File: config.mk
export PLATFORM = ihp-sg13g2
export DESIGN_NAME = motor_ramp_ctrl
export DESIGN_NICKNAME = d
export VERILOG_FILES = /design/src/rtl/motor_ramp_ctrl.sv
export SDC_FILE = /design/constraint.sdc
export NUM_CORES = 1
export LEC_CHECK = 0
export ABC_AREA = 1
export ABC_CLOCK_PERIOD_IN_PS = 8000
export BUFFER_PORTS_ARGS = -buffer_cell sg13g2_buf_1
export CORE_ASPECT_RATIO = 0.9
export CORE_MARGIN = 22
export CORE_UTILIZATION = 55
export DETAILED_ROUTE_END_ITERATION = 10
export PLACE_DENSITY = 0.76
export SLEW_MARGIN = 20
export SYNTH_ARGS = -nofsm -noshare
export SYNTH_HDL_FRONTEND = slang
export SYNTH_SLANG_ARGS = --single-unit
File: constraint.sdc
create_clock -name i_clk -period 8 [get_ports i_clk]
set_input_delay 1.2 -clock i_clk [delete_from_list [all_inputs] [get_ports i_clk]]
set_output_delay 1.2 -clock i_clk [all_outputs]
set_load 0.01 [all_outputs]
File: src/rtl/motor_ramp_ctrl.sv
// motor_ramp_ctrl: speed ramp sequencer for a downstream PWM generator.
//
// Ports
//   i_clk       clock, all state on rising edge
//   i_rst       asynchronous active-high reset
//   i_start     one-cycle request to run, or to retarget while running
//   i_stop      one-cycle request to decelerate and stop (wins over i_start)
//   i_target    requested speed, sampled on an accepted i_start
//   i_step      speed change per ramp step (0 behaves as 1)
//   o_en        PWM enable
//   o_value     PWM speed value, kept in [MIN_VALUE, MAX_VALUE] while o_en=1
//   o_busy      high whenever not IDLE
//   o_at_speed  high in RUN
//   o_done      one-cycle pulse on STOP -> IDLE
//
// state | meaning
// ------+-------------------------------------------------------------
// IDLE  | output disabled, o_value=0, waiting for i_start
// RAMP  | moving o_value toward tgt by one step every STEP_DIV clocks
// RUN   | o_value == tgt, held constant
// STOP  | decelerating toward MIN_VALUE, then disable and pulse o_done
module motor_ramp_ctrl #(
  parameter int STEP_DIV  = 100000,
  parameter int MIN_VALUE = 10,
  parameter int MAX_VALUE = 50000
) (
  input  logic        i_clk,
  input  logic        i_rst,
  input  logic        i_start,
  input  logic        i_stop,
  input  logic [15:0] i_target,
  input  logic [15:0] i_step,
  output logic        o_en,
  output logic [15:0] o_value,
  output logic        o_busy,
  output logic        o_at_speed,
  output logic        o_done
);

  localparam logic [15:0] MIN16     = 16'(MIN_VALUE);
  localparam logic [15:0] MAX16     = 16'(MAX_VALUE);
  localparam logic [23:0] STEP_LAST = 24'(STEP_DIV - 1);

  typedef enum logic [1:0] {S_IDLE, S_RAMP, S_RUN, S_STOP} state_t;

  state_t      state, state_nxt;
  logic [23:0] cnt;
  logic [15:0] tgt, tgt_nxt, tgt_clamp;
  logic [15:0] stp, ramp_val, stop_val, value_nxt;
  logic [16:0] sum;
  logic        step_hit, en_nxt, done_nxt;

  assign step_hit  = (state != S_IDLE) && (cnt == STEP_LAST);
  assign stp       = (i_step == 16'd0) ? 16'd1 : i_step;
  assign tgt_clamp = (i_target < MIN16) ? MIN16 :
                     (i_target > MAX16) ? MAX16 : i_target;
  assign sum       = {1'b0, o_value} + {1'b0, stp};

  // Saturating moves: never step past tgt (ramp) or below MIN_VALUE (stop).
  always_comb begin
    ramp_val = tgt;
    if (o_value < tgt) begin
      if (sum < {1'b0, tgt}) ramp_val = sum[15:0];
    end else if ((o_value - tgt) > stp) begin
      ramp_val = o_value - stp;
    end
  end

  assign stop_val = ((o_value - MIN16) > stp) ? (o_value - stp) : MIN16;

  // State register
  always_ff @(posedge i_clk or posedge i_rst) begin
    if (i_rst) state <= S_IDLE;
    else       state <= state_nxt;
  end

  // Next-state logic
  always_comb begin
    state_nxt = state;
    case (state)
      S_IDLE: if (i_start) state_nxt = S_RAMP;
      S_RAMP: begin
        if (i_stop)                              state_nxt = S_STOP;
        else if (i_start)                        state_nxt = S_RAMP;
        else if (o_value == tgt)                 state_nxt = S_RUN;
        else if (step_hit && (ramp_val == tgt))  state_nxt = S_RUN;
      end
      S_RUN: begin
        if (i_stop)       state_nxt = S_STOP;
        else if (i_start) state_nxt = S_RAMP;
      end
      S_STOP: if (step_hit && (o_value == MIN16)) state_nxt = S_IDLE;
      default: state_nxt = S_IDLE;
    endcase
  end

  // Output / datapath next values; a retarget cycle does not also step,
  // so a stale direction can never overshoot the new target.
  always_comb begin
    value_nxt = o_value;
    en_nxt    = o_en;
    done_nxt  = 1'b0;
    tgt_nxt   = tgt;
    case (state)
      S_IDLE: begin
        if (i_start) begin
          value_nxt = MIN16;
          en_nxt    = 1'b1;
          tgt_nxt   = tgt_clamp;
        end
      end
      S_RAMP: begin
        if (!i_stop) begin
          if (i_start)       tgt_nxt   = tgt_clamp;
          else if (step_hit) value_nxt = ramp_val;
        end
      end
      S_RUN: if (!i_stop && i_start) tgt_nxt = tgt_clamp;
      S_STOP: begin
        if (step_hit) begin
          if (o_value == MIN16) begin
            value_nxt = 16'd0;
            en_nxt    = 1'b0;
            done_nxt  = 1'b1;
          end else begin
            value_nxt = stop_val;
          end
        end
      end
      default: ;
    endcase
  end

  always_ff @(posedge i_clk or posedge i_rst) begin
    if (i_rst) begin
      cnt        <= '0;
      tgt        <= MIN16;
      o_value    <= '0;
      o_en       <= 1'b0;
      o_done     <= 1'b0;
      o_busy     <= 1'b0;
      o_at_speed <= 1'b0;
    end else begin
      if ((state == S_IDLE) || (state_nxt != state) || step_hit) cnt <= '0;
      else                                                       cnt <= cnt + 24'd1;
      tgt        <= tgt_nxt;
      o_value    <= value_nxt;
      o_en       <= en_nxt;
      o_done     <= done_nxt;
      o_busy     <= (state_nxt != S_IDLE);
      o_at_speed <= (state_nxt == S_RUN);
    end
  end

endmodule

; Word level (Yosys, flattened, before mapping)
; Cells that the tools add are included.
[totals]
reg_bits = 62
wordCells = 86
output_inout_bits = 20
in_bits = 36
[classes]
n_eq_ne = 16
n_lt_le_gt_ge = 6
n_mux = 34
addsub = 5
n_reduce_logical = 17
[ops]
columns = op, count
row1 = 16-bit two-way mux, 16
row2 = 16-bit case mux with 3 select lines, 2
row3 = 16-bit == test, 2
row4 = 16-bit greater-than comparator, 2
row5 = 16-bit subtractor, 2
row6 = "24-bit by 1-bit adder with 24-bit output, second input constant", 1
row7 = "24-bit by 17-bit == test with 1-bit output, second input constant", 1
row8 = 24-bit two-way mux, 1
row9 = 16-bit by 16-bit adder with 17-bit output, 1
row10 = 17-bit by 16-bit less-than comparator with 1-bit output, 1
row11 = "16-bit by 4-bit == test with 1-bit output, second input constant", 1
row12 = "16-bit greater-than comparator, second input constant", 1
row13 = 16-bit zero test, 1
row14 = 16-bit less-than comparator, 1
row15 = "16-bit by 4-bit less-than comparator with 1-bit output, second input constant", 1
row16 = "16-bit by 4-bit subtractor with 16-bit output, second input constant", 1
row17 = 2-bit two-way mux, 7
row18 = "2-bit inequality test, second input constant", 7
row19 = 2-bit case mux with 4 select lines, 1
row20 = "2-bit == test, second input constant", 3
row21 = 1-bit two-way mux, 6
row22 = 6-bit AND reduction, 1
row23 = 2-bit nonzero test, 3
row24 = 3-bit nonzero test, 2
row25 = 9 further kinds, 13

; Longest topological paths before layout
; Gate-level depths: netlist of the first run.
[depth]
depth_word = 17
depth_mapped = 44
mapped_depth_nobuf = 41

; Worst setup path after synthesis of the first run
; OpenSTA, ideal clock, no wires.
[synth_timing]
kind = in2reg
startpoint = in i_step[1]
endpoint = reg cnt[3]
setup_ns = 0.120
path_slack_ns = 3.988
path_buffers = 5
cell_stages = 43
t_arrival_ns = 3.892
t_required_ns = 7.880
cell_sequence = buf_4 > nor2_1 > nand2_1 > nor2_1 > nand2_2 > nand2_2 > nand3_1 > nand3_1 > nand3_1 > nand2_2 > nand2_2 > nand2_1 > nand2_2 > nand2_1 > nand2_1 > nand2b_1 > nand2_1 > nand2_2 > [... 7 more ...] > nand2_2 > nand2_2 > buf_8 > buf_8 > nand2_1 > nor2b_1 > nor3_1 > nor2_1 > nor2_1 > nand2_1 > nor2_2 > nand3_1 > nand2_2 > nand2_2 > nand3_1 > buf_8 > buf_16 > nor2_2
[synth_between]
elab_chain_cells = 17
word_cells_on_any_way = 20
cone_classes = 2 x add/sub / 2 x order compare / 2 x eq/ne / 10 x mux / 4 x reduce/logical
[synth_lines]
columns = item, line_no
row1 = "start, declared", 32  ; input logic [15:0] i_step,
row2 = 16-bit zero test, 54  ; assign stp = (i_step == 16'd0) ? 16'd1 : i_step;
row3 = 16-bit two-way mux (*), 54
row4 = 16-bit by 16-bit adder with 17-bit output, 57  ; assign sum = {1'b0, o_value} + {1'b0, stp};
row5 = 17-bit by 16-bit less-than comparator with 1-bit output, 63  ; if (sum < {1'b0, tgt}) ramp_val = sum[15:0];
row6 = 16-bit two-way mux, 63
row7 = 16-bit two-way mux (*), 62  ; if (o_value < tgt) begin
row8 = 16-bit == test (*), 86  ; else if (step_hit && (ramp_val == tgt)) state_nxt = S_RUN;
row9 = 1-bit logical AND (*), 86
row10 = 2-bit two-way mux (*), 86
row11 = 2-bit two-way mux (*), 85  ; else if (o_value == tgt) state_nxt = S_RUN;
row12 = 2-bit two-way mux (*), 84  ; else if (i_start) state_nxt = S_RAMP;
row13 = 2-bit two-way mux (*), 83  ; if (i_stop) state_nxt = S_STOP;
row14 = 2-bit case mux with 4 select lines (*), 80  ; case (state)
row15 = 2-bit inequality test (*), 144  ; if ((state == S_IDLE) || (state_nxt != state) || step_hit) cnt <= '0;
row16 = 1-bit logical OR (*) (2 in series), 144
row17 = 24-bit two-way mux (*), 144
row18 = "end signal, assigned", 145  ; else cnt <= cnt + 24'd1;
row19 = "end, declared", 47  ; logic [23:0] cnt;
; Every way passes the cells marked *; elsewhere a longest branch is shown, timed or not.
; A chain may end at the register's enable or synchronous reset.

; Worst setup path after layout of the first run
[layout_timing]
startpoint = in i_step[14]
endpoint = reg cnt[14]
; Same word-level chain as after synthesis.

==> results of run 1 <==
==> layout by cell type, fill, tap and decap left out, types with 11 or more instances in the layout <==
cell and instances:
sg13g2_nand2_1 222, sg13g2_nor2_1 176, sg13g2_inv_1 158, sg13g2_nand3_1 120
sg13g2_buf_1 92, sg13g2_dfrbpq_1 62, sg13g2_a21oi_1 54, sg13g2_xnor2_1 52
sg13g2_o21ai_1 45, sg13g2_nand2_2 30, sg13g2_a22oi_1 27, sg13g2_nor2_2 27
sg13g2_nand2b_1 21, sg13g2_xor2_1 18, sg13g2_nor2b_1 17, sg13g2_buf_16 16
sg13g2_nor3_1 13, sg13g2_nor4_1 11
==> final timing paths <==
kind / from / to / slack [ns] / depth (start not counted)
worst max-delay path: i_step[14] / cnt[14] / 2.70 / 44
worst min-delay path: cnt[0] / cnt[0] / 0.28 / 1
worst max register to register: o_value[1] / cnt[14] / 3.50 / 40
worst min register to register: cnt[0] / cnt[0] / 0.28 / 1
max in group asynchronous: i_rst / cnt[8] / 6.07 / 5
min in group asynchronous: i_rst / cnt[23] / 1.28 / 2
==> metal layers <==
metal   global-route usage [%]  up-vias  part of all wire (%)
Metal2                    23.9     3240                    47
Metal1                       -     3794                     -
Metal3                    17.8      230                    49
Metal5                       0        -                     0
Metal4                  0.0844        0                   4.1
==> per-stage QoR <==
step | total power, W | cell area (um2)
2_1_floorplan | 0.000442 | 12500
3_3_place_gp | 0.000457 | 12500
3_5_place_dp | 0.000458 | 12500
4_1_cts | 0.000876 | 13200
5_1_grt | 0.000897 | 13200
6_report | 0.000874 | 13200
==> cell type report <==
cell class	instances	area [um2]	area share, %
multi-input cells	874	7890	59.7
repair buffers	92	668	5.05
inverters	157	867	6.56
clock inverters	2	10.9	0.0823
flip-flops and latches	62	3040	23.0
clock buffers	17	749	5.67
==> Yosys cell counts (24+ instances only) <==
| cell | number | area share, % |
|---|---|---|
| sg13g2_inv_1 | 156 | 6.8 |
| sg13g2_nand2_1 | 222 | 13 |
| sg13g2_o21ai_1 | 45 | 3.3 |
| sg13g2_xnor2_1 | 52 | 6.0 |
| sg13g2_a22oi_1 | 27 | 2.3 |
| sg13g2_a21oi_1 | 54 | 3.9 |
| sg13g2_nor2_1 | 176 | 10 |
| sg13g2_dfrbpq_1 | 62 | 24 |
| sg13g2_nor2_2 | 27 | 2.4 |
| sg13g2_nand2_2 | 30 | 2.6 |
| sg13g2_nand3_1 | 120 | 8.7 |
| sg13g2_buf_1 | 24 | 1.4 |
==> critical path, delay by kind of cell <==
family | cells | cell delay [ns]
AND/OR/NAND/NOR | 35 | 2.82
buffers and inverters | 7 | 1.14
XOR/XNOR | 2 | 0.29
==> flip-flops by register name, summed over array words and instances (netlist names) <==
signal and cells:
cnt 24, o_busy 1, o_en 1, state 2, tgt 16, o_at_speed 1, o_value 16, o_done 1
==> where the power goes <==
part	internal, W	switching, W	total, W
registers	0.000391	0	0.000391
clock network	0.000299	0.000117	0.000416
logic	0.0000210	0.0000448	0.0000660
==> logic make-up after synthesis <==
| group | count (synthesis) |
|---|---|
| flip-flops | 62 |
| AO/OA/AOI/OAI | 140 |
| AND/OR/NAND/NOR | 664 |
| buffers and inverters | 210 |
| XOR/XNOR | 70 |
==> impl_metrics.py, run 1 <==
metrics = {
    "outcome": {
        "run_status": "finished, violations left",
        "failed_checks": "fanout limit",
    },
    "drt": {
        "route.detailed.drc": 0,
        "dr.pass1.iters": 5,
        "via_per_inst": 6.03,
        "detail_route.wl_per_cell_um": 24.1,
        "drt_wl_total_um": 29000,
        "via_count": 7264,
        "route.metal4.wl_um": 1180,
        "route.metal3.wl_um": 14100,
        "first_iter_violations": 423,
        "route.layer.metal2.wl_um": 13700,
        "ant_nets": 0,
    },
    "die": {
        "floorplan.die.width_um": 203,
        "dieArea_um2": 37900,
        "ioPinCount": 56,
        "taps": 0,
        "rows": 37,
        "core_region_area_um2": 22200,
        "die_y_um": 187,
        "initial_core_util_pct": 56.3,
    },
    "synth": {
        "syn-instance-count": 1146,
        "synth_xor_xnor_area_share_pct": 8.14,
        "mappedNetlistArea_um2": 12500,
        "synth_comb_area_leader": "simple AND/OR/NAND/NOR gates",
        "post_synth.cell_area_avg_um2": 10.9,
        "synth_ff_type": "sg13g2_dfrbpq_1",
        "ys_ff_latch": 62,
        "yosys.cell_types.count": 32,
        "multiplexer_share_of_the_synthesized_area_pct": 0,
        "synth_simple_gate_area_share_pct": 44.0,
        "syn_nets": 1182,
        "synth-compound-area-share_pct": 11.1,
        "seq_area_frac_synth_pct": 24.3,
        "ys_warn_count": 1,
    },
    "clock_network": {
        "clock_sinks": 62,
        "cts.htree.levels": 4,
        "cts_made_buffers": 17,
        "cts-root-to-sink-buffers": 2,
        "cts_root_buf": "sg13g2_buf_8",
        "tritoncts": "done",
        "post_cts.resized_instances": 0,
        "clkSlewWorstSetupHoldPaths_ns": 0.03,
        "cts_hold_buffers_added": 0,
        "cts_post_setup_buffers_inserted": 0,
        "clock_latency_ns": 0.29,
    },
    "placed_design": {
        "routabilityCongestion": 0.535,
        "placement.setup.worst_slack_ns": 2.45,
        "number_of_buffers_added_on_ports": 55,
        "dp_hpwl_um": 24000,
        "dp_cells": 1185,
    },
    "worst_setup_path": {
        "required_ns": 8.17,
        "worst_path_max_delay_cell": "sg13g2_buf_1",
        "worst_path_most_repeated_cell": "sg13g2_nand2_2",
        "critical_path_peak_fanout": 8,
        "timing.critical_path.slowest_cell_delay_ns": 0.27,
        "crit_type": "in2reg",
        "setup.worst_path.start_class": "input pin",
        "arrival_ns": 5.47,
        "worstSetupEndpointType": "flop",
    },
    "finish": {
        "finish.cell_count_without_fillers": 1204,
        "fraction_of_final_layout_cells_with_drive_strength_greater_than_1_pct": 6.89,
        "antenna_cells_inserted": 0,
        "area_growth_syn_to_layout_pct": 5.92,
        "post-route-util_pct": 59.7,
        "fin_nets": 1240,
        "filler_cell_count": 1294,
    },
    "timing": {
        "worstMarginPinSlew_ns": 0.470,
        "finalSetupTns_ns": 0,
        "finalWorstPathRequiredPeriod_ns": 5.30,
        "fin_worst_skew_ns": 0.0102,
        "finalSetupViolations": 0,
        "worst_slew_margin_rel_pct": 81.2,
        "final_max_tran_viols": 0,
        "hold-worst-slack_ns": 0.276,
        "rsz_0062_raised_after_global_routing": "false",
        "fmax_ghz": 0.189,
        "hold_violation_total_from_the_final_report": 0,
        "post-route-period-util_pct": 66.2,
        "final.setup.worst_slack_ns": 2.70,
        "number_of_max_fanout_violations_in_the_final_report": 1,
    },
    "global_route": {
        "grt_pass1_wl_um": 44800,
        "grt-ovfl-total": 0,
        "first_global_vias": 7117,
        "pin_count_of_the_biggest_net_entering_global_routing": 17,
        "global_route.usage.total_pct": 10.3,
        "grt_antenna_before_repair": 0,
    },
    "power": {
        "max-vdd-ir-drop_v": 0.00177,
        "leakagePower_nw": 610,
        "power_density_nw_per_um2": 66.1,
    },
    "run": {
        "drv_cap": 0,
    },
    "min_path": {
        "timing.hold.worst.class": "reg2reg",
    },
}
Note: power is estimated with default switching activity, not from simulation.
==> run 2: changes to the inputs <==
--- a/config.mk
+++ b/config.mk
@@ -6,13 +6,13 @@
 export NUM_CORES = 1
 export LEC_CHECK = 0
 export ABC_AREA = 1
-export ABC_CLOCK_PERIOD_IN_PS = 8000
+export ABC_CLOCK_PERIOD_IN_PS = 4400
 export BUFFER_PORTS_ARGS = -buffer_cell sg13g2_buf_1
 export CORE_ASPECT_RATIO = 0.9
 export CORE_MARGIN = 22
 export CORE_UTILIZATION = 55
 export DETAILED_ROUTE_END_ITERATION = 10
-export PLACE_DENSITY = 0.76
+export PLACE_DENSITY = 0.79
 export SLEW_MARGIN = 20
 export SYNTH_ARGS = -nofsm -noshare
 export SYNTH_HDL_FRONTEND = slang
==> constraint.sdc (replaced) <==
create_clock -name i_clk -period 4.4 [get_ports i_clk]
set_input_delay 0.66 -clock i_clk [delete_from_list [all_inputs] [get_ports i_clk]]
set_output_delay 0.66 -clock i_clk [all_outputs]
set_load 0.01 [all_outputs]
==> impl_metrics.py, run 2 (synthesis gave the netlist of run 1 again) <==
metrics = {
    "outcome": {
        "run_status": "finished, violations left",
        "failed_checks": "fanout limit",
    },
    "clock_network": {
        "clock_latency_ns": 0.29,
        "clkSlewWorstSetupHoldPaths_ns": 0.03,
        "cts_made_buffers": 17,
        "clock_sinks": 62,
        "cts_hold_buffers_added": 0,
        "cts.htree.levels": 4,
        "cts-root-to-sink-buffers": 2,
        "cts_root_buf": "sg13g2_buf_8",
        "tritoncts": "done",
    },
    "worst_setup_path": {
        "critical_path_peak_fanout": 8,
        "r2r-start": "tgt[1]",
        "worst_path_max_delay_cell": "sg13g2_buf_1",
        "arrival_ns": 4.18,
        "worstSetupEndpointType": "flop",
        "setup.worst_path.start_class": "input pin",
        "rr_endpoint": "cnt[5]",
        "number_of_cells_on_the_worst_reg_to_reg_path": 32,
        "cp.buffers_inverters": 4,
        "reg2reg_slack_ns": 0.42,
        "required_ns": 4.57,
        "timing.critical_path.slowest_cell_delay_ns": 0.22,
        "crit_type": "in2reg",
        "timing.critical_path.max_delay_family": "simple AND/OR/NAND/NOR gates",
    },
    "power": {
        "power_density_nw_per_um2": 119,
        "max-vdd-ir-drop_v": 0.00387,
        "leakagePower_nw": 608,
    },
    "drt": {
        "drt_wl_total_um": 28700,
        "via_count": 7348,
        "route.detailed.drc": 0,
        "dr.pass1.iters": 5,
        "first_iter_violations": 373,
        "ant_nets": 0,
        "detail_route.wl_per_cell_um": 23.6,
        "via_per_inst": 6.03,
    },
    "placed_design": {
        "routabilityCongestion": 0.539,
        "dp_hpwl_um": 23500,
        "number_of_buffers_added_on_ports": 55,
        "dp_cells": 1192,
    },
    "global_route": {
        "grt_antenna_before_repair": 0,
        "pin_count_of_the_biggest_net_entering_global_routing": 17,
        "global_route.usage.total_pct": 10.1,
        "grt_pass1_wl_um": 44500,
        "first_global_vias": 7135,
        "grt-ovfl-total": 0,
    },
    "timing": {
        "rsz_0062_raised_after_global_routing": "false",
        "hold_violation_total_from_the_final_report": 0,
        "worst_slew_margin_rel_pct": 83.3,
        "post-route-period-util_pct": 91.1,
        "finalSetupViolations": 0,
        "fin_worst_skew_ns": 0.0113,
        "number_of_max_fanout_violations_in_the_final_report": 1,
        "finalSetupTns_ns": 0,
        "fmax_ghz": 0.249,
        "worstMarginPinSlew_ns": 0.419,
        "hold-worst-slack_ns": 0.282,
        "finalWorstPathRequiredPeriod_ns": 4.01,
        "final_max_tran_viols": 0,
    },
    "finish": {
        "largest-register": "cnt",
        "finish.cell_count_without_fillers": 1219,
        "largest_reg_flops": 24,
        "fin_nets": 1255,
        "area_growth_syn_to_layout_pct": 6.98,
        "layout_common_cells": "sg13g2_nand2_1, sg13g2_nor2_1, sg13g2_inv_1",
        "reg.largest.list": "cnt (24), o_value (16), tgt (16)",
        "antenna_cells_inserted": 0,
        "fraction_of_final_layout_cells_with_drive_strength_greater_than_1_pct": 7.55,
        "layout.cells.most_common": "sg13g2_nand2_1",
    },
    "die": {
        "taps": 0,
        "core_region_area_um2": 22200,
        "rows": 37,
        "initial_core_util_pct": 56.3,
        "dieArea_um2": 37900,
        "floorplan.die.width_um": 203,
        "die_y_um": 187,
        "ioPinCount": 56,
    },
    "min_path": {
        "timing.hold.worst_endpoint": "cnt[0]",
        "timing.hold.worst.class": "reg2reg",
        "hp-start": "cnt[0]",
        "hold-path-cell-count": 1,
    },
    "run": {
        "drv_cap": 0,
    },
}
[run 2: changes by cell type in the layout (fill, tap and decap cells not counted), sizes merged]
cell  before  now
buf      109  124
[run 2: timing repair]
action | CTS | global route
setup endpoints to repair | 0 | 23
setup buffers | 0 | 8
resized for setup | 0 | 4
[run 2: worst max-delay path by stage]
stage          startpoint      end  depth (start not counted)
6_report        i_step[1]   cnt[5]                         40
5_1_grt         i_step[1]   cnt[5]                         42
4_1_cts        i_step[13]   cnt[2]                         42
3_5_place_dp   i_step[13]  cnt[23]                         42
3_3_place_gp   i_step[13]   cnt[7]                         42
2_1_floorplan   i_step[1]   cnt[3]                         43
[run 2: area by class of cell]
class / instances / area, um2
Fill cell: 1289 / 8800
Inverter: 157 / 867
Clock inverter: 2 / 10.9
Clock buffer: 17 / 749
Multi-Input combinational cell: 874 / 7890
Timing Repair Buffer: 107 / 797
Sequential cell: 62 / 3040
[run 2: power breakdown]
part	internal, W	total [W]	switching, W
registers	0.000712	0.000712	0
clock network	0.000544	0.000750	0.000205
logic	0.0000417	0.000123	0.0000811
[run 2: through the flow]
step                      util (%)  worst slack, ns  total power [W]  instance area (um2)
final                         60.3            0.392          0.00158                13400
after global routing          60.3           0.0171          0.00163                13400
after CTS                     60.0            0.401          0.00159                13300
after detailed placement      56.5            0.118         0.000833                12500
after global placement        56.5            0.180         0.000832                12500
after floorplan                  -            0.928         0.000804                12500
[run 2: per-layer routing]
layer | GRT usage (%) | vias up | wire, um
Metal2 | 23.6 | 3241 | 13400
Metal4 | 0.0603 | 15 | 1490
Metal5 | 0 | - | 121
Metal1 | - | 3822 | -
Metal3 | 17.6 | 270 | 13800
